This run uses the IHP SG13G2 PDK with a modified .lib file. The gates' delay, capacitance and power values were changed, so the results differ from those of the original IHP SG13G2. The other PDK files (.lef, .gds, wire RC) are unchanged.

===== src/rtl/if_fetch_stage.sv =====
// RV32I instruction-fetch stage: PC register, next-PC selection, IF/ID capture, misaligned-target fault.
// Optional IF_PERF_CNT_EN adds a fetch_count output counting instructions loaded into IF/ID.
module if_fetch_stage #(
  parameter int                     PC_WIDTH_LENGTH   = 32,
  parameter int                     INST_WIDTH_LENGTH = 32,
  parameter logic [PC_WIDTH_LENGTH-1:0]   RESET_PC    = 32'h0000_0000,
  parameter logic [INST_WIDTH_LENGTH-1:0] NOP_INST    = 32'h0000_0013
) (
  input  logic                         clk,
  input  logic                         rst,
  input  logic                         stall,
  input  logic                         redirect_valid,
  input  logic [PC_WIDTH_LENGTH-1:0]   redirect_pc,
  output logic [PC_WIDTH_LENGTH-1:0]   imem_addr,
  input  logic [INST_WIDTH_LENGTH-1:0] imem_inst,
  output logic                         id_valid,
  output logic [PC_WIDTH_LENGTH-1:0]   id_pc,
  output logic [INST_WIDTH_LENGTH-1:0] id_inst,
  output logic                         fetch_fault,
`ifdef IF_PERF_CNT_EN
  output logic [31:0]                  fetch_count,
`endif
  output logic [PC_WIDTH_LENGTH-1:0]   fault_pc
);

  typedef enum logic [1:0] {BOOT, RUN, FAULT} state_t;

  typedef struct packed {
    logic                         vld;
    logic [PC_WIDTH_LENGTH-1:0]   pc;
    logic [INST_WIDTH_LENGTH-1:0] inst;
  } ifid_t;

  state_t                       state_q, state_n;
  logic [PC_WIDTH_LENGTH-1:0]   pc_q, pc_n;
  ifid_t                        ifid_q, ifid_n;
  logic                         fault_q, fault_n;
  logic [PC_WIDTH_LENGTH-1:0]   fpc_q, fpc_n;
  logic                         adv;
  logic                         rd_misal;

  assign rd_misal = |redirect_pc[1:0];

  always_comb begin
    state_n = state_q;
    pc_n    = pc_q;
    ifid_n  = ifid_q;
    fault_n = fault_q;
    fpc_n   = fpc_q;
    adv     = 1'b0;
    case (state_q)
      BOOT: state_n = RUN;
      RUN: begin
        if (redirect_valid) begin
          // redirect beats stall: the bubble is written even while stalled
          pc_n        = redirect_pc;
          ifid_n.vld  = 1'b0;
          ifid_n.inst = NOP_INST;
          if (rd_misal) begin
            fault_n = 1'b1;
            fpc_n   = redirect_pc;
            state_n = FAULT;
          end
        end else if (!stall) begin
          adv         = 1'b1;
          ifid_n.vld  = 1'b1;
          ifid_n.pc   = pc_q;
          ifid_n.inst = imem_inst;
          pc_n        = pc_q + PC_WIDTH_LENGTH'(4);
        end
      end
      FAULT: begin
        ifid_n.vld = 1'b0;
        if (redirect_valid) begin
          pc_n = redirect_pc;
          if (rd_misal) begin
            fpc_n = redirect_pc;
          end else begin
            fault_n = 1'b0;
            state_n = RUN;
          end
        end
      end
      default: state_n = BOOT;
    endcase
  end

  always_ff @(posedge clk) begin
    if (rst) begin
      state_q     <= BOOT;
      pc_q        <= RESET_PC;
      ifid_q.vld  <= 1'b0;
      ifid_q.pc   <= '0;
      ifid_q.inst <= NOP_INST;
      fault_q     <= 1'b0;
      fpc_q       <= '0;
    end else begin
      state_q <= state_n;
      pc_q    <= pc_n;
      ifid_q  <= ifid_n;
      fault_q <= fault_n;
      fpc_q   <= fpc_n;
    end
  end

`ifdef IF_PERF_CNT_EN
  logic [31:0] cnt_q;
  always_ff @(posedge clk) begin
    if (rst)      cnt_q <= '0;
    else if (adv) cnt_q <= cnt_q + 32'd1;
  end
  assign fetch_count = cnt_q;
`endif

  // imem_addr is the registered PC, never next-PC: one cycle fetch latency
  assign imem_addr   = pc_q;
  assign id_valid    = ifid_q.vld;
  assign id_pc       = ifid_q.pc;
  assign id_inst     = ifid_q.inst;
  assign fetch_fault = fault_q;
  assign fault_pc    = fpc_q;

endmodule


===== config.mk =====
export PLATFORM = ihp-sg13g2
export DESIGN_NAME = if_fetch_stage
export DESIGN_NICKNAME = d
export VERILOG_FILES = /design/src/rtl/if_fetch_stage.sv
export SDC_FILE = /design/constraint.sdc
export NUM_CORES = 1
export LEC_CHECK = 0
export BUFFER_PORTS_ARGS = -buffer_cell sg13g2_buf_2
export CAP_MARGIN = 5
export CORE_MARGIN = 17
export CORE_UTILIZATION = 53
export DETAILED_ROUTE_END_ITERATION = 8
export GPL_TIMING_DRIVEN = 0
export LIB_FILES = /design/modified/sg13g2_stdcell_typ_1p20V_25C.lib
export MAX_ROUTING_LAYER = Metal4
export PLACE_DENSITY = 0.82
export SYNTH_ARGS = -nofsm -noshare
export SYNTH_HDL_FRONTEND = slang
export SYNTH_SLANG_ARGS = --single-unit

===== constraint.sdc =====
create_clock -name clk -period 1.25 [get_ports clk]
set_input_delay 0.125 -clock clk [delete_from_list [all_inputs] [get_ports clk]]
set_output_delay 0.125 -clock clk [all_outputs]
set_load 0.05 [all_outputs]

===== ihp-sg13g2_excerpts/config.mk =====
# Excerpt of ihp-sg13g2/config.mk
# A value set with ?= is a default, which the design's own settings replace.
export DONT_USE_CELLS += \
sg13g2_lgcp_1 \
sg13g2_sighold \
sg13g2_slgcp_1 \
sg13g2_dfrbp_2
export MIN_ROUTING_LAYER    ?= Metal2
export MAX_ROUTING_LAYER    ?= Metal5

===== ihp-sg13g2_excerpts/tech.lef =====
# Excerpt of ihp-sg13g2/lef/sg13g2_tech.lef
LAYER Metal1
  TYPE ROUTING ;
  DIRECTION HORIZONTAL ;
  PITCH 0.42 ;
  WIDTH 0.16 ;
END Metal1
LAYER Metal2
  TYPE ROUTING ;
  DIRECTION VERTICAL ;
  PITCH 0.48 ;
  WIDTH 0.20 ;
END Metal2
LAYER Metal3
  TYPE ROUTING ;
  DIRECTION HORIZONTAL ;
  PITCH 0.42 ;
  WIDTH 0.20 ;
END Metal3
LAYER Metal4
  TYPE ROUTING ;
  DIRECTION VERTICAL ;
  PITCH 0.48 ;
  WIDTH 0.20 ;
END Metal4
LAYER Metal5
  TYPE ROUTING ;
  DIRECTION HORIZONTAL ;
  PITCH 0.42 ;
  WIDTH 0.20 ;
END Metal5
# Excerpt of ihp-sg13g2/lef/sg13g2_stdcell.lef
SITE CoreSite
  CLASS CORE ;
  SIZE 0.48 BY 3.78 ;
END CoreSite

===== ihp-sg13g2_excerpts/setRC.tcl =====
# Excerpt of ihp-sg13g2/setRC.tcl
# kohm/um and pF/um, for estimates until the routed wires are extracted.
set_layer_rc -layer Metal2 -resistance 2.53519E-03 -capacitance 1.69121E-04
set_layer_rc -layer Metal3 -resistance 1.54329E-03 -capacitance 1.82832E-04
set_layer_rc -layer Metal4 -resistance 6.31424E-04 -capacitance 1.66454E-04
set_layer_rc -layer Metal5 -resistance 6.84051E-04 -capacitance 8.57431E-05
set_wire_rc -signal -resistance 2.07259E-03 -capacitance 1.73072E-04
set_wire_rc -clock -resistance 2.48603E-03 -capacitance 1.44812E-04

===== ihp-sg13g2_excerpts/modified/cells.lib =====
/* modified .lib (not the original values) */
/* Excerpt of the modified library that the flow read. It holds, for a selection of cell families,
   the type with the most instances after synthesis of the first run. It also covers part of the
   worst setup path after layout of the first run. Delay tables are given for some arcs of that
   path, cut to the rows and columns near its slews and loads. Where several tables fit an arc's
   edges, the slowest sets its delay; tables that set no delay on this path are left out. The other
   tables are samples, cut to their first index points. Everything else is left out. */
/* /design/modified/sg13g2_stdcell_typ_1p20V_25C.lib (modified) */
library (sg13g2_stdcell_typ_1p20V_25C) {
  delay_model : table_lookup;
  capacitive_load_unit (1,pf);
  leakage_power_unit : "1pW";
  time_unit : "1ns";
  voltage_unit : "1V";
  nom_voltage : 1.2;
  power_lut_template (POWER_7x7ds1) {
    variable_1 : input_transition_time;
    variable_2 : total_output_net_capacitance;
  }
  lu_table_template (TIMING_DELAY_7x7ds1) {
    variable_1 : input_net_transition;
    variable_2 : total_output_net_capacitance;
  }
  power_lut_template (passive_POWER_7x1ds1) {
    variable_1 : input_transition_time;
  }
  cell (sg13g2_a21oi_1) {
    area : 9.072;
    cell_leakage_power : 53.8042;
    pin (Y) {
      direction : "output";
      function : "!((A1*A2)+B1)";
      internal_power () {
        related_pin : "B1";
        rise_power (POWER_7x7ds1) {
          index_1 ("0.0186, 0.0966");
          index_2 ("0.001, 0.0234");
          values ( \
            "0.00280007, 0.00335874", \
            "0.00272585, 0.00304801" \
          );
        }
      }
    }
    pin (A1) {
      direction : "input";
      capacitance : 0.00286322;
    }
    pin (A2) {
      direction : "input";
      capacitance : 0.00289702;
    }
    pin (B1) {
      direction : "input";
      capacitance : 0.00273438;
    }
  }
  cell (sg13g2_a221oi_1) {
    area : 14.5152;
    pin (Y) {
      direction : "output";
      function : "!((A1*A2)+(B1*B2)+C1)";
      timing () {
        related_pin : "A2";
        timing_sense : negative_unate;
        timing_type : combinational;
        when : "(A1 * !B1 * !B2 * !C1)";
        cell_fall (TIMING_DELAY_7x7ds1) {
          index_1 ("0.174, 0.3294");
          index_2 ("0.001, 0.0234");
          values ( \
            "0.0941422, 0.189903", \
            "0.124115, 0.237085" \
          );
        }
      }
    }
    pin (A1) {
      direction : "input";
      capacitance : 0.00281822;
    }
    pin (A2) {
      direction : "input";
      capacitance : 0.00285235;
    }
    pin (B1) {
      direction : "input";
      capacitance : 0.0027783;
    }
    pin (B2) {
      direction : "input";
      capacitance : 0.00286956;
    }
    pin (C1) {
      direction : "input";
      capacitance : 0.0027131;
    }
  }
  cell (sg13g2_and3_1) {
    area : 12.7008;
    cell_leakage_power : 142.262;
    pin (X) {
      direction : "output";
      function : "(A*B*C)";
      timing () {
        related_pin : "A";
        timing_sense : positive_unate;
        timing_type : combinational;
        cell_rise (TIMING_DELAY_7x7ds1) {
          index_1 ("0.0186, 0.0966, 0.174");
          index_2 ("0.001, 0.0234");
          values ( \
            "0.0746173, 0.137372", \
            "0.101011, 0.164189", \
            "0.120225, 0.184677" \
          );
        }
      }
    }
    pin (A) {
      direction : "input";
      capacitance : 0.00205393;
    }
    pin (B) {
      direction : "input";
      capacitance : 0.00203667;
    }
    pin (C) {
      direction : "input";
      capacitance : 0.00204321;
    }
  }
  cell (sg13g2_buf_2) {
    area : 9.072;
    cell_leakage_power : 139.79;
    pin (X) {
      direction : "output";
      function : "A";
      timing () {
        related_pin : "A";
        timing_sense : positive_unate;
        timing_type : combinational;
        cell_rise (TIMING_DELAY_7x7ds1) {
          index_1 ("0.0186, 0.0966");
          index_2 ("0.001, 0.0468, 0.078, 0.1296");
          values ( \
            "0.0538256, 0.121154, 0.163168, 0.232241", \
            "0.0897681, 0.158134, 0.200102, 0.269127" \
          );
        }
      }
    }
    pin (A) {
      direction : "input";
      capacitance : 0.00306453;
    }
  }
  cell (sg13g2_dfrbpq_1) {
    area : 48.9888;
    cell_leakage_power : 306.31;
    pin (Q) {
      direction : "output";
      function : "IQ";
      timing () {
        related_pin : "CLK";
        timing_sense : non_unate;
        timing_type : rising_edge;
        cell_rise (TIMING_DELAY_7x7ds1) {
          index_1 ("0.0186, 0.0966");
          index_2 ("0.001, 0.0234");
          values ( \
            "0.137555, 0.194969", \
            "0.170617, 0.228538" \
          );
        }
      }
    }
    pin (CLK) {
      direction : "input";
      capacitance : 0.00307434;
      internal_power () {
        rise_power (passive_POWER_7x1ds1) {
          index_1 ("0.0186, 0.0966");
          values ( \
            "0.013919, 0.0134322" \
          );
        }
      }
    }
    pin (D) {
      direction : "input";
      capacitance : 0.00157578;
    }
    pin (RESET_B) {
      direction : "input";
      capacitance : 0.00564619;
    }
    ff (IQ,IQN) {
      clear : "RESET_B'";
      clocked_on : "CLK";
      next_state : "D";
    }
  }
  cell (sg13g2_inv_1) {
    area : 5.4432;
    cell_leakage_power : 40.322;
    pin (Y) {
      direction : "output";
      function : "!(A)";
      timing () {
        related_pin : "A";
        timing_sense : negative_unate;
        timing_type : combinational;
        cell_rise (TIMING_DELAY_7x7ds1) {
          index_1 ("0.0186, 0.0966");
          index_2 ("0.001, 0.0234, 0.039");
          values ( \
            "0.0217986, 0.0899907, 0.135825", \
            "0.0422234, 0.135022, 0.182683" \
          );
        }
      }
    }
    pin (A) {
      direction : "input";
      capacitance : 0.00344094;
    }
  }
  cell (sg13g2_mux2_1) {
    area : 18.144;
    cell_leakage_power : 123.169;
    pin (X) {
      direction : "output";
      function : "(!S*A0)+(S*A1)";
      timing () {
        related_pin : "A0";
        timing_sense : positive_unate;
        timing_type : combinational;
        cell_rise (TIMING_DELAY_7x7ds1) {
          index_1 ("0.0186, 0.0966, 0.174");
          index_2 ("0.001, 0.0234, 0.039");
          values ( \
            "0.06221, 0.117818, 0.152772", \
            "0.0901744, 0.146045, 0.181074", \
            "0.109204, 0.165778, 0.20092" \
          );
        }
      }
    }
    pin (A0) {
      direction : "input";
      capacitance : 0.00297519;
    }
    pin (A1) {
      direction : "input";
      capacitance : 0.00308653;
    }
    pin (S) {
      direction : "input";
      capacitance : 0.00540383;
    }
  }
  cell (sg13g2_nand2_1) {
    area : 7.2576;
    cell_leakage_power : 48.7474;
    pin (Y) {
      direction : "output";
      function : "!(A*B)";
      timing () {
        related_pin : "A";
        timing_sense : negative_unate;
        timing_type : combinational;
        cell_rise (TIMING_DELAY_7x7ds1) {
          index_1 ("0.0186, 0.0966, 0.174");
          index_2 ("0.001, 0.0234, 0.039");
          values ( \
            "0.0152211, 0.0581964, 0.0871643", \
            "0.0292828, 0.0867737, 0.116775", \
            "0.0363001, 0.109416, 0.143001" \
          );
        }
      }
      internal_power () {
        related_pin : "B";
        rise_power (POWER_7x7ds1) {
          index_1 ("0.0186, 0.0966, 0.174");
          index_2 ("0.001, 0.0234");
          values ( \
            "0.00205242, 0.00220766", \
            "0.00189191, 0.00206443", \
            "0.00201432, 0.00199954" \
          );
        }
      }
    }
    pin (A) {
      direction : "input";
      capacitance : 0.00259734;
    }
    pin (B) {
      direction : "input";
      capacitance : 0.00268031;
    }
  }
  cell (sg13g2_nor2_1) {
    area : 7.2576;
    cell_leakage_power : 83.7527;
    pin (Y) {
      direction : "output";
      function : "!(A+B)";
    }
    pin (A) {
      direction : "input";
      capacitance : 0.00243254;
    }
    pin (B) {
      direction : "input";
      capacitance : 0.00233525;
    }
  }
  cell (sg13g2_nor2b_1) {
    area : 9.072;
    pin (Y) {
      direction : "output";
      function : "!(A+!B_N)";
      timing () {
        related_pin : "B_N";
        timing_sense : positive_unate;
        timing_type : combinational;
        cell_rise (TIMING_DELAY_7x7ds1) {
          index_1 ("0.0186, 0.0966");
          index_2 ("0.001, 0.0234");
          values ( \
            "0.053199, 0.150367", \
            "0.0780175, 0.175369" \
          );
        }
      }
    }
    pin (A) {
      direction : "input";
      capacitance : 0.00233878;
    }
    pin (B_N) {
      direction : "input";
      capacitance : 0.00181274;
    }
  }
  cell (sg13g2_o21ai_1) {
    area : 9.072;
    cell_leakage_power : 58.2544;
    pin (Y) {
      direction : "output";
      function : "!((A1+A2)*B1)";
      timing () {
        related_pin : "A1";
        timing_sense : negative_unate;
        timing_type : combinational;
        cell_rise (TIMING_DELAY_7x7ds1) {
          index_1 ("0.0186, 0.0966");
          index_2 ("0.001, 0.0234");
          values ( \
            "0.0374312, 0.125231", \
            "0.053395, 0.143378" \
          );
        }
      }
    }
    pin (A1) {
      direction : "input";
      capacitance : 0.00397843;
    }
    pin (A2) {
      direction : "input";
      capacitance : 0.00394191;
    }
    pin (B1) {
      direction : "input";
      capacitance : 0.00378736;
    }
  }
  cell (sg13g2_or2_1) {
    area : 9.072;
    cell_leakage_power : 103.406;
    pin (X) {
      direction : "output";
      function : "(A+B)";
      timing () {
        related_pin : "B";
        timing_sense : positive_unate;
        timing_type : combinational;
        cell_rise (TIMING_DELAY_7x7ds1) {
          index_1 ("0.0186, 0.0966, 0.174");
          index_2 ("0.001, 0.0234");
          values ( \
            "0.0417526, 0.0942528", \
            "0.0690917, 0.12215", \
            "0.0862344, 0.139966" \
          );
        }
      }
    }
    pin (A) {
      direction : "input";
      capacitance : 0.00278969;
    }
    pin (B) {
      direction : "input";
      capacitance : 0.00259575;
    }
  }
  cell (sg13g2_tiehi) {
    area : 7.2576;
    cell_leakage_power : 45.2916;
    pin (L_HI) {
      direction : "output";
      function : "1";
    }
  }
  cell (sg13g2_xnor2_1) {
    area : 14.5152;
    cell_leakage_power : 107.122;
    pin (Y) {
      direction : "output";
      function : "!(A^B)";
      timing () {
        related_pin : "A";
        timing_sense : non_unate;
        timing_type : combinational;
        cell_rise (TIMING_DELAY_7x7ds1) {
          index_1 ("0.0186, 0.0966");
          index_2 ("0.001, 0.0234");
          values ( \
            "0.042429, 0.145404", \
            "0.0639115, 0.170495" \
          );
        }
      }
    }
    pin (A) {
      direction : "input";
      capacitance : 0.00528448;
    }
    pin (B) {
      direction : "input";
      capacitance : 0.00478301;
    }
  }
}

# results with the modified .lib
**Word level (Yosys, flattened, before mapping)**

Cells that the tools add are included.

- Register bits after elaboration: 132
- Latch bits: 0
- Memory bits (writable): 0
- ROM bits: 0
- Input port bits: 68
- Logic and storage cells: 47
- Memories kept: 0

- Add/sub/neg operators: 1
- Multipliers: 0
- Div/mod/pow operators: 0
- Magnitude comparators: 0
- Equality and inequality tests: 8
- Shift-type cells: 0
- Multiplexer cells: 18
- Bitwise operators: 2
- Reductions and logical operators: 11

Operators with widths:

| operator | count |
|---|---|
| $mux 32 | 4 |
| $mux 65 | 1 |
| $pmux 32 s2 | 1 |
| $add 32x3->32 const B | 1 |
| $reduce_and 3->1 | 3 |
| $mux 2 | 4 |
| $ne 2x2->1 const B | 4 |
| $pmux 2 s3 | 1 |
| $mux 1 | 5 |
| $reduce_and 5->1 | 1 |
| $pmux 1 s2 | 2 |
| $reduce_and 2->1 | 2 |
| $reduce_and 4->1 | 1 |
| $reduce_or 2->1 | 2 |
| $ne 3x3->1 const B | 1 |
| $eq 2x1->1 const B | 1 |
| $eq 2x2->1 const B | 1 |
| $logic_not 2->1 | 1 |
| $ne 2x1->1 const B | 1 |
| $not 1->1 | 2 |
| $reduce_bool 2->1 | 1 |

**Depth between registers and ports, before layout**

Gate-level depths: netlist of the first run.

- Depth in word-level cells: 4
- Mapped depth: 9
- Depth with buffers taken out: 5

**Least setup slack after synthesis of the first run**

Ideal clock, no wire load.

- Path kind: flip-flop to flip-flop
- From: register pc_q[2], in the netlist imem_addr[2]
- To: register pc_q[29], in the netlist imem_addr[29]
- Data arrival time: 1.146 ns
- Path slack: 0.001 ns
- Cell stages (with the launch flop): 9
- Buffers on the path: 3
- Cells stage by stage: dfrbpq_1 -> buf_8 -> and4_1 -> buf_8 -> and4_1 -> buf_8 -> nand4_1 -> or4_1 -> and4_1

- Cells in the longest elaborated chain, start to end: 4

RTL lines:

| item | line | source |
|---|---|---|
| from (decl) | 35 | `logic [PC_WIDTH_LENGTH-1:0] pc_q, pc_n;` |
| from (signal assigned) | 99 | `pc_q <= pc_n;` |
| $add 32x3->32 | 69 | `pc_n = pc_q + PC_WIDTH_LENGTH'(4);` |
| $mux 32 | 64 | `end else if (!stall) begin` |
| $mux 32 | 54 | `if (redirect_valid) begin` |
| $pmux 32 s2 | 51 | `case (state_q)` |

No other way between the ends. The select of a mux whose other input is x is not followed.
A chain may end at the register's enable or synchronous reset.

**Worst setup path after layout of the first run**

- From: register state_q[1]
- To: register pc_q[12], in the netlist imem_addr[12]

- Cells in the longest elaborated chain, start to end: 3
- Elaborated cells between the ends (all ways): 7

RTL lines:

| item | line | source |
|---|---|---|
| from (decl) | 34 | `state_t state_q, state_n;` |
| from (signal assigned) | 98 | `state_q <= state_n;` |
| $eq 2x1->1 / $eq 2x2->1 (equally long branches) | 51 |  |
| $ne 3x3->1 (no line) (tied with other cells) | -- |  |
| $reduce_and 3->1 (no line) | -- |  |

Several ways; a longest one is shown, not always the timed one.

**Cells and area after synthesis of the first run, for the excerpt's cell types**

Instances and area:

| library cell | count | area of all instances (um2) |
|---|---|---|
| nand2_1 | 156 | 1132.2 |
| dfrbpq_1 | 132 | 6466.5 |
| a21oi_1 | 100 | 907.2 |
| nor2_1 | 48 | 348.4 |
| o21ai_1 | 36 | 326.6 |
| buf_2 | 29 | 263.1 |
| inv_1 | 15 | 81.6 |
| and3_1 | 11 | 139.7 |
| mux2_1 | 8 | 145.2 |
| nor2b_1 | 7 | 63.5 |
| a221oi_1 | 5 | 72.6 |
| or2_1 | 4 | 36.3 |
| xnor2_1 | 1 | 14.5 |
| tiehi | 1 | 7.3 |
| types not in the excerpt (16) | 176 | 1796.6 |
| all cells | 729 | 11801.2 |

**Cell delays on the worst setup path of the routed design of the first run**

Loads are pin plus wire capacitance. Wire resistance can move a delay away from a plain table lookup.

- Path kind: flip-flop to flip-flop
- Launch clock arrival: 0.3716 ns

Arcs:

| library cell | arc | edge in and out | input wire delay (ns) | slew at the input (ns) | output load (pF) | arc delay (ns) |
|---|---|---|---|---|---|---|
| dfrbpq_1 | CLK to Q | rise to rise | 0.0000 | 0.0228 | 0.0060 | 0.1521 |
| nor2b_1 | B_N to Y | rise to rise | 0.0000 | 0.0308 | 0.0042 | 0.0711 |
| buf_2 | A to X | rise to rise | 0.0000 | 0.0403 | 0.0487 | 0.1332 |
| or2_1 | B to X | rise to rise | 0.0010 | 0.1014 | 0.0041 | 0.0774 |
| buf_2 | A to X | rise to rise | 0.0000 | 0.0256 | 0.0426 | 0.1178 |
| buf_2 | A to X | rise to rise | 0.0002 | 0.0915 | 0.0186 | 0.1135 |
| buf_1 | A to X | rise to rise | 0.0001 | 0.0478 | 0.0578 | 0.2140 |
| a221oi_1 | A2 to Y | rise to fall | 0.0012 | 0.2300 | 0.0081 | 0.1371 |
| nor3_1 | A to Y | fall to rise | 0.0001 | 0.0966 | 0.0048 | 0.1011 |

- Data arrival time: 1.4919 ns
- Required time: 1.5093 ns
- Path slack: 0.0174 ns

# results with the modified .lib
==> impl_metrics.json, run 1 <==
{
  "p_leak_uw": 0.2751,
  "die_h_um": 183.2,
  "yosys_warnings": 1,
  "failed_checks": "fanout limit",
  "wl_um": 35720,
  "r2r_slack_ps": 20,
  "grt_max_degree": 17,
  "crit_type": "reg2reg",
  "ys_seq_area_frac": 0.5480,
  "synthToLayoutAreaGrowth_pct": 50.48,
  "row_count": 38,
  "reg2regPathDepth": 8,
  "crit_path_start_kind": "flip-flop",
  "crit_required_ps": 1510,
  "dpl.hpwl_um": 25700,
  "setup_viol": 0,
  "drt-pass1-iter-count": 4,
  "r2r_start": "state_q[1]",
  "n_antenna_cell": 0,
  "status": "finished with violations",
  "pin_count": 198,
  "clk_latency_ps": 380,
  "ant_nets": 0,
  "worstMarginPinSlew_ps": 236.1,
  "clockBufferDepth": 3,
  "num-nets-final": 1297,
  "dr_wl_metal3_um": 15510,
  "synth_area_per_cell_um2": 16.19,
  "use_metal2": 0.3582,
  "grt_pass1_vias": 7219,
  "use_metal3": 0.2170,
  "taps": 0,
  "worstReg2RegEnd": "imem_addr[12]",
  "drtIter0Drc": 481,
  "powerDensity_nw_per_um2": 801.3,
  "antenna_found_initial": 0,
  "drive_gt1_frac": 0.2616,
  "viasPerCell": 5.956,
  "syn_area_um2": 11800,
  "cap_violations": 0,
  "ys_ff_latch": 132,
  "core_area_um2": 21370,
  "wl_metal2_um": 17350,
  "hold_violations": 0,
  "ctsRootBufferMaster": "buf_8",
  "clk_pin_slew_worst_paths_ps": 20,
  "numCtsBuffers": 49,
  "die-area_um2": 33570,
  "critical_path_arrival_ps": 1490,
  "routedWlPerCell_um": 29.02,
  "gp_congestion": 0.7383,
  "min_period_ps": 1233,
  "grt_pass1_wl_um": 53580,
  "cts_htree_levels": 5,
  "drc_errors": 0,
  "worstSetupStartpoint": "state_q[1]",
  "setup_tns_ps": 0,
  "critPathMaxFanout": 8,
  "drv_slew": 0,
  "drv_fanout": 1,
  "synth_top_area_frac": 0.5480,
  "numPortBuffers": 196,
  "syn_inst": 729,
  "cts_tree": "done",
  "min-delay-path-class": "in2reg",
  "synth_area_leaders": "dfrbpq_1 (55%), nand2_1 (9.6%), a21oi_1 (7.7%)",
  "relSlewSlack": 0.9058,
  "hold_ws_ps": 55.69,
  "metal4_length_um": 2864,
  "fin_skew_ps": 11.57,
  "endpoint_kind": "flip-flop",
  "globalRouteOverflowTotal": 0,
  "fmax_ghz": 0.8113,
  "vias": 7332,
  "fin_crit_sh": 0.9861,
  "crit_end": "imem_addr[12]",
  "die_width_um": 183.2,
  "use_metal4": 0.006396,
  "clock_sinks": 132,
  "busiest_layer": "Metal2",
  "ys_types": 30,
  "grt_util_all_layers": 0.1959,
  "ir_worst_vdd_uv": 33400,
  "start_util": 0.5522,
  "yosys.area.top_type": "dfrbpq_1"
}
## state kept, by name, indices dropped and copies added (netlist names)
register,flops
id_valid,1
state_q,2
fetch_fault,1
id_inst,32
imem_addr,32
fault_pc,32
id_pc,32
## routing by layer
layer | part of all wire | vias to the layer above
Metal2 | 0.49 | 3379
Metal3 | 0.43 | 453
Metal5 | 0 | -
Metal1 | - | 3500
Metal4 | 0.080 | 0
## through the flow
stage / instance area (um2) / setup WS [ps] / total power [uW] / instances / util
final: 17760 / 17.41 / 14230 / 1231 / 0.8310
after global routing: 17760 / -10.82 / 14550 / 1231 / 0.8310
after CTS: 17630 / 3.681 / 14150 / 1232 / 0.8250
after detailed placement: 14920 / -473.8 / 8743 / 1109 / 0.6979
after global placement: 14530 / 122.1 / 8673 / 1056 / 0.6799
after floorplan: 12750 / 1.172 / 8304 / 860 / -
## critical path, cell delays in order (launching register included)
cell	delay, ps
dfrbpq_1	150
nor2b_1	70
buf_2	130
or2_1	80
buf_2	120
buf_2	110
buf_1	210
a221oi_1	140
nor3_1	100
## power by group
group | switching, uW | internal [uW]
Clock | 1720 | 3590
Combinational | 833 | 501
Sequential | 110 | 7480
Total | 2660 | 11600
## how the worst min path moves through the flow
stage / cells after the start / end / slack, ps / start
2_1_floorplan: 2 / imem_addr[18] / 210 / redirect_pc[18]
3_3_place_gp: 2 / id_pc[17] / 240 / id_pc[17]
3_5_place_dp: 2 / id_pc[12] / 240 / id_pc[12]
4_1_cts: 5 / imem_addr[18] / 10 / rst
5_1_grt: 5 / imem_addr[18] / 60 / rst
6_report: 5 / id_valid / 60 / stall
## Yosys cell counts, drive strengths merged
library cell / instances
a21o: 7
buf: 64
or3: 1
and4: 4
nand3: 16
nor2: 48
nor4: 11
nand2: 156
xnor2: 1
a22oi: 40
nor2b: 7
nor3: 21
and2: 11
nand3b: 2
a221oi: 5
mux2: 8
nand4: 14
o21ai: 36
dfrbpq: 132
or2: 4
tiehi: 1
inv: 15
or4: 2
nand2b: 12
a21oi: 100
and3: 11
## final cells by class
| type | instances | area (um2) |
|---|---|---|
| Timing Repair Buffer | 320 | 3431 |
| Fill cell | 792 | 3612 |
| Multi-Input combinational cell | 517 | 4683 |
| Tie cell | 132 | 958.0 |
| Sequential cell | 132 | 6477 |
| Clock buffer | 53 | 1540 |
| Buffer | 62 | 589.7 |
| Inverter | 15 | 81.65 |
## cells by family (layout without fill, tap and decap cells)
kind of cell / Yosys count / in the layout / synth area share
AND/OR/NAND/NOR: 320 / 320 / 0.2262
multiplexers: 8 / 8 / 0.01230
AO/OA/AOI/OAI: 188 / 188 / 0.1550
other: 1 / 132 / 0.0006150
XOR/XNOR: 1 / 1 / 0.001230
flip-flops: 132 / 132 / 0.5480
buffers and inverters: 79 / 450 / 0.05673
## cell usage in the layout (no fill, tap or decap)
| cell | netlist | routed |
|---|---|---|
| mux2_1 | 8 | 8 |
| inv_1 | 15 | 15 |
| and2_1 | 11 | 11 |
| nor3_2 | 1 | 2 |
| nand4_1 | 14 | 14 |
| a22oi_1 | 40 | 40 |
| buf_8 | 3 | 43 |
| nor2_1 | 48 | 48 |
| buf_1 | 29 | 61 |
| buf_2 | 29 | 241 |
| or4_1 | 2 | 2 |
| xnor2_1 | 1 | 1 |
| and4_2 | 0 | 1 |
| nand3_1 | 16 | 16 |
| and4_1 | 4 | 3 |
| buf_16 | 0 | 16 |
| a21o_1 | 7 | 7 |
| nand3b_1 | 2 | 2 |
| or2_1 | 4 | 4 |
| dfrbpq_1 | 132 | 126 |
| dfrbpq_2 | 0 | 6 |
| dlygate4sd3_1 | 0 | 65 |
| nor4_1 | 11 | 11 |
| nand2_1 | 156 | 154 |
| buf_4 | 3 | 9 |
| tiehi | 1 | 132 |
| or3_2 | 0 | 1 |
| a221oi_1 | 5 | 5 |
| nor2b_1 | 7 | 7 |
| and3_1 | 11 | 11 |
| nor3_1 | 20 | 19 |
| nand2b_1 | 12 | 11 |
| nand2_2 | 0 | 2 |
| a21oi_1 | 100 | 100 |
| o21ai_1 | 36 | 36 |
| nand2b_2 | 0 | 1 |
## what timing repair did
action                                  4_1_cts  5_1_grt
setup buffers                                 5        1
endpoints found under the hold margin        93        0
hold buffers                                 65        0
endpoints found under the setup margin       84       96
pin swaps                                     3        4
resized for setup                            24       35
(Power assumes the default switching activity.)
==> run 2: changes to the inputs <==
--- a/config.mk
+++ b/config.mk
@@ -8,12 +8,11 @@
 export BUFFER_PORTS_ARGS = -buffer_cell sg13g2_buf_2
 export CAP_MARGIN = 5
 export CORE_MARGIN = 17
-export CORE_UTILIZATION = 53
+export CORE_UTILIZATION = 40
 export DETAILED_ROUTE_END_ITERATION = 8
 export GPL_TIMING_DRIVEN = 0
 export LIB_FILES = /design/modified/sg13g2_stdcell_typ_1p20V_25C.lib
 export MAX_ROUTING_LAYER = Metal4
-export PLACE_DENSITY = 0.82
 export SYNTH_ARGS = -nofsm -noshare
 export SYNTH_HDL_FRONTEND = slang
 export SYNTH_SLANG_ARGS = --single-unit
# results with the modified .lib
==> run 2 against run 1 <==
  * The run still ends with fanout limit unresolved
  * Worst hold slack got worse by 29 ps
  * Die area rose by 26%
  * Clock-buffer cell count did not move
  * Utilization fell by 20 points
  * Cell count rose by 0.49%
  * Clock skew rose by 9.6 ps
  * Non-clock buffer count rose by 6
  * Via count fell by 6.6%
  * Combinational power barely moved
  * Flip-flop and latch count did not move
  * Sequential power barely moved
  * Worst setup slack improved by 41 ps
  * Critical endpoint is now imem_addr[29]
  * Highest routed layer unchanged
==> impl_metrics.json, run 2 (synthesized netlist as in run 1, its figures left out) <==
{
  "status": "finished with violations",
  "failed_checks": "fanout limit",
  "routedWlPerCell_um": 27.51,
  "drc_errors": 0,
  "grt_max_degree": 17,
  "r2r_slack_ps": 60,
  "clk_latency_ps": 390,
  "viasPerCell": 5.534,
  "grt_util_all_layers": 0.1487,
  "antenna_found_initial": 0,
  "crit_path_start_kind": "flip-flop",
  "min_period_ps": 1192,
  "cts_htree_levels": 5,
  "fin_crit_sh": 0.9536,
  "final_cells": 1237,
  "place_inst": 1109,
  "pin_count": 198,
  "powerDensity_nw_per_um2": 795.4,
  "p_leak_uw": 0.5996,
  "ctsRootBufferMaster": "buf_8",
  "wl_um": 34030,
  "row_count": 44,
  "hold_ws_ps": 26.73,
  "fin_skew_ps": 21.18,
  "die-area_um2": 42340,
  "drtIter0Drc": 343,
  "relSlewSlack": 0.8970,
  "clockBufferDepth": 3,
  "synthToLayoutAreaGrowth_pct": 51.65,
  "num-nets-final": 1303,
  "die_width_um": 205.8,
  "utilization": 0.6280,
  "critical_path_arrival_ps": 1490,
  "grt_pass1_wl_um": 50880,
  "crit_type": "reg2reg",
  "endpoint_kind": "flip-flop",
  "numCtsBuffers": 49,
  "numPortBuffers": 196,
  "fmax_ghz": 0.8389,
  "dpl.hpwl_um": 25600,
  "taps": 0,
  "cts_tree": "done",
  "critPathMaxFanout": 8,
  "final_cell_mix": "buf_2 (233), nand2_1 (154), tiehi (132)",
  "cap_violations": 0,
  "crit_required_ps": 1540,
  "globalRouteOverflowTotal": 0,
  "final_common_cell": "buf_2",
  "n_antenna_cell": 0,
  "hold_violations": 0,
  "clock_sinks": 132,
  "ant_nets": 0,
  "min-delay-path-class": "in2reg",
  "worstMarginPinSlew_ps": 258.2,
  "drive_gt1_frac": 0.2587,
  "grt_pass1_vias": 6955,
  "ir_worst_vdd_uv": 17600,
  "start_util": 0.4141,
  "drv_slew": 0,
  "setup_viol": 0,
  "clk_pin_slew_worst_paths_ps": 30,
  "setup_tns_ps": 0,
  "gp_congestion": 0.7054,
  "vias": 6845,
  "drv_fanout": 1,
  "die_h_um": 205.8,
  "core_area_um2": 28500,
  "drt-pass1-iter-count": 5
}
==> run 2: metal layers <==
layer / global-route usage / wire [um] / share of wire / up-vias
Metal5: - / 0 / 0 / -
Metal4: 0.006385 / 1598 / 0.047 / 0
Metal3: 0.1763 / 15430 / 0.45 / 197
Metal2: 0.2556 / 17010 / 0.50 / 3133
Metal1: - / - / - / 3515
==> run 2: critical path, cell delays in order, from the launching register on <==
cell and delay [ps]:
dfrbpq_2 170, buf_8 80, and4_1 130, buf_8 80, and4_1 140, buf_8 80
buf_4 100, nand4_1 100, or4_1 160, and4_1 70
==> run 2: area by class of cell <==
cell class / count / area [um2]
fillers: 1470 / 10600
flip-flops and latches: 132 / 6474
multi-input cells: 517 / 4690
repair buffers: 326 / 3522
clock buffers: 53 / 1540
tie cells: 132 / 958.0
plain buffers: 62 / 633.2
inverters: 15 / 81.65
==> run 2: what timing repair did <==
action                                 in CTS  in global routing
setup endpoints to repair                  99                 97
pin swaps                                   2                  4
setup buffers                               2                  9
gates resized for setup                    26                 36
endpoints found under the hold margin      95                  1
hold buffers                               65                  1
==> run 2: worst paths after layout <==
kind                startpoint            end  cells after the start
setup / recovery  imem_addr[2]  imem_addr[29]                      9
hold / removal           stall       id_valid                      5
setup reg to reg  imem_addr[2]  imem_addr[29]                      9
hold reg to reg       id_pc[6]       id_pc[6]                      2
==> run 2: stage by stage <==
step	area [um2]	setup WS (ps)	power, uW
floorplan	12750	1.172	8304
global placement	14530	59.90	8695
detailed placement	14920	-509.6	8751
CTS	17630	0.4297	14220
global route	17900	-14.44	14640
finish	17900	58.00	14240
==> run 2: power by group <==
part           internal [uW]  switching, uW  total [uW]
Clock                   3590           1740        5330
Combinational            513            809        1320
Sequential              7480            107        7590
==> run 3: changes to the inputs <==
--- a/config.mk
+++ b/config.mk
@@ -7,12 +7,16 @@
 export LEC_CHECK = 0
 export BUFFER_PORTS_ARGS = -buffer_cell sg13g2_buf_2
 export CAP_MARGIN = 5
+export CELL_PAD_IN_SITES_DETAIL_PLACEMENT = 1
+export CELL_PAD_IN_SITES_GLOBAL_PLACEMENT = 1
 export CORE_MARGIN = 17
 export CORE_UTILIZATION = 40
+export CTS_BUF_LIST = sg13g2_buf_8
 export DETAILED_ROUTE_END_ITERATION = 8
 export GPL_TIMING_DRIVEN = 0
 export LIB_FILES = /design/modified/sg13g2_stdcell_typ_1p20V_25C.lib
 export MAX_ROUTING_LAYER = Metal4
+export PLACE_DENSITY_LB_ADDON = 0.1
 export SYNTH_ARGS = -nofsm -noshare
 export SYNTH_HDL_FRONTEND = slang
 export SYNTH_SLANG_ARGS = --single-unit
# results with the modified .lib
==> run 3 against run 2 <==
  * The flow still finishes with violations (fanout limit)
  * Cell count is essentially flat
  * Worst hold slack better by 33 ps
  * Critical path depth did not move
  * Clock-buffer cell count decreased by 4
  * Sequential power is essentially flat
  * Total power fell by 7.0%
  * Clock skew down 13 ps
  * Worst setup slack worse by 41 ps
  * Fmax fell by 3.3%
  * Via count grew 4.5%
  * Register-to-register slack got worse by 40 ps
  * Sequential share of layout area grew 0.81 points
==> impl_metrics.json, run 3 (synthesized netlist as in run 1, its figures left out) <==
{
  "drv_slew": 0,
  "synthToLayoutAreaGrowth_pct": 48.32,
  "cts_tree": "done",
  "clk_pin_slew_worst_paths_ps": 30,
  "min_period_ps": 1233,
  "numPortBuffers": 196,
  "min-delay-path-class": "in2reg",
  "power_uw": 13240,
  "globalRouteOverflowTotal": 0,
  "reg2regPathDepth": 9,
  "n_antenna_cell": 0,
  "fin_crit_sh": 0.9866,
  "grt_setup_unrepaired": "true",
  "p_leak_uw": 0.5136,
  "drive_gt1_frac": 0.2621,
  "grt_pass1_wl_um": 58010,
  "crit_chain": "buf_8 -> and4_1 -> buf_8 -> and4_1 -> buf_8 -> buf_8 -> nand4_1 -> or4_1 -> and4_1",
  "row_count": 44,
  "r2r_start": "imem_addr[2]",
  "cap_violations": 0,
  "worstMarginPinSlew_ps": 252.3,
  "ff_latch_area_um2": 6474,
  "r2r_slack_ps": 20,
  "crit_top_cell": "buf_8",
  "dpl_cell_area_um2": 14920,
  "crit_end": "imem_addr[29]",
  "relSlewSlack": 0.8994,
  "die_width_um": 205.8,
  "gp_congestion": 0.7337,
  "viasPerCell": 5.787,
  "nFillCells": 1910,
  "die_h_um": 205.8,
  "drtIter0Drc": 385,
  "final_cell_mix": "buf_2 (235), nand2_1 (155), tiehi (132)",
  "failed_checks": "fanout limit",
  "utilization": 0.6142,
  "fin_skew_ps": 8.517,
  "critical_path_arrival_ps": 1440,
  "path_delay_family": "simple AND/OR/NAND/NOR gates",
  "grt_max_degree": 17,
  "routedWlPerCell_um": 32.01,
  "pin_count": 198,
  "taps": 0,
  "clk_latency_ps": 310,
  "drv_fanout": 1,
  "ir_worst_vdd_uv": 8333,
  "antenna_found_initial": 0,
  "wl_metal2_um": 20140,
  "powerDensity_nw_per_um2": 756.4,
  "timing.critical_path.buf_inv": 4,
  "hold_ws_ps": 59.89,
  "drt-pass1-iter-count": 5,
  "vias": 7153,
  "fmax_ghz": 0.8108,
  "setup_viol": 0,
  "grt_pass1_vias": 7609,
  "dpl.hpwl_um": 29300,
  "cpMaxStageDelayCell": "or4_1",
  "grt_util_all_layers": 0.1704,
  "ant_nets": 0,
  "crit_required_ps": 1450,
  "crit_type": "reg2reg",
  "worstSetupStartpoint": "imem_addr[2]",
  "endpoint_kind": "flip-flop",
  "dr_wl_metal3_um": 18190,
  "ctsRootBufferMaster": "buf_8",
  "final_common_cell": "buf_2",
  "num-nets-final": 1302,
  "cpPeakStageDelay_ps": 180,
  "worstReg2RegEnd": "imem_addr[29]",
  "status": "finished with violations",
  "cts_htree_levels": 5,
  "final_cell_area_um2": 17510,
  "numCtsBuffers": 49,
  "core_area_um2": 28500,
  "worst-path-stages": 9,
  "clock_sinks": 132,
  "wl_um": 39570,
  "critPathMaxFanout": 8,
  "start_util": 0.4141,
  "hold_violations": 0,
  "crit_path_start_kind": "flip-flop",
  "drc_errors": 0,
  "clockBufferDepth": 3,
  "multi_input_area_um2": 4681,
  "die-area_um2": 42340,
  "metal4_length_um": 1236
}
==> run 3: cell types whose count changed in the layout (fill, tap and decap cells not counted) <==
cell,previous run,this run
nand2b_2,2,1
inv_1,15,19
nand2_2,2,1
buf_4,11,19
buf_8,48,60
buf_1,67,58
buf_16,16,0
nand2_1,154,155
dlygate4sd3_1,66,64
nand2b_1,10,11
buf_2,233,235
==> run 3: power breakdown <==
group	switching, uW	internal (uW)
Clock	1600	2670
Sequential	116	7480
Combinational	861	509
Total	2580	10700
==> run 3: timing repair <==
| action | in CTS | in global routing |
|---|---|---|
| hold endpoints to repair | 70 | 0 |
| hold buffers | 64 | 0 |
| pin swaps | 3 | 5 |
| gates resized for setup | 41 | 33 |
| setup endpoints to repair | 110 | 105 |
| setup buffers | 5 | 8 |
==> run 3: how the worst min path moves through the flow <==
| stage | startpoint | end | slack [ps] | cells past startpoint |
|---|---|---|---|---|
| after floorplan | redirect_pc[18] | imem_addr[18] | 210 | 2 |
| after global placement | fault_pc[29] | fault_pc[29] | 240 | 2 |
| after detailed placement | id_pc[1] | id_pc[1] | 240 | 2 |
| after CTS | rst | imem_addr[24] | 40 | 4 |
| after global routing | rst | imem_addr[24] | 60 | 4 |
| final | rst | imem_addr[18] | 60 | 4 |
==> run 3: worst reg2reg max path, stage by stage, from the launching register on <==
cell and delay [ps]:
dfrbpq_2 170, buf_8 80, and4_1 130, buf_8 80, and4_1 150, buf_8 80, buf_8 70, nand4_1 120
or4_1 180, and4_1 80
==> run 3: per-layer routing <==
| layer | up-vias | GRT usage | share of wire |
|---|---|---|---|
| Metal5 | - | - | 0 |
| Metal4 | 0 | 0.003768 | 0.031 |
| Metal3 | 167 | 0.2037 | 0.46 |
| Metal2 | 3475 | 0.2946 | 0.51 |
| Metal1 | 3511 | - | - |
==> run 3: cell type report <==
cell class,count,area share
clock inverters,4,0.001244
tie cells,132,0.05473
clock buffers,49,0.06602
inverters,15,0.004664
flip-flops and latches,132,0.3698
multi-input cells,517,0.2674
repair buffers,326,0.2014
plain buffers,61,0.03472
==> run 3: through the flow <==
stage	cells	worst slack (ps)	setup TNS, ps
final	1236	16.72	0
after global routing	1236	-57.17	-73.51
after CTS	1231	3.590	0
after detailed placement	1109	-603.6	-36350
after global placement	1056	45.92	0
after floorplan	860	1.172	0
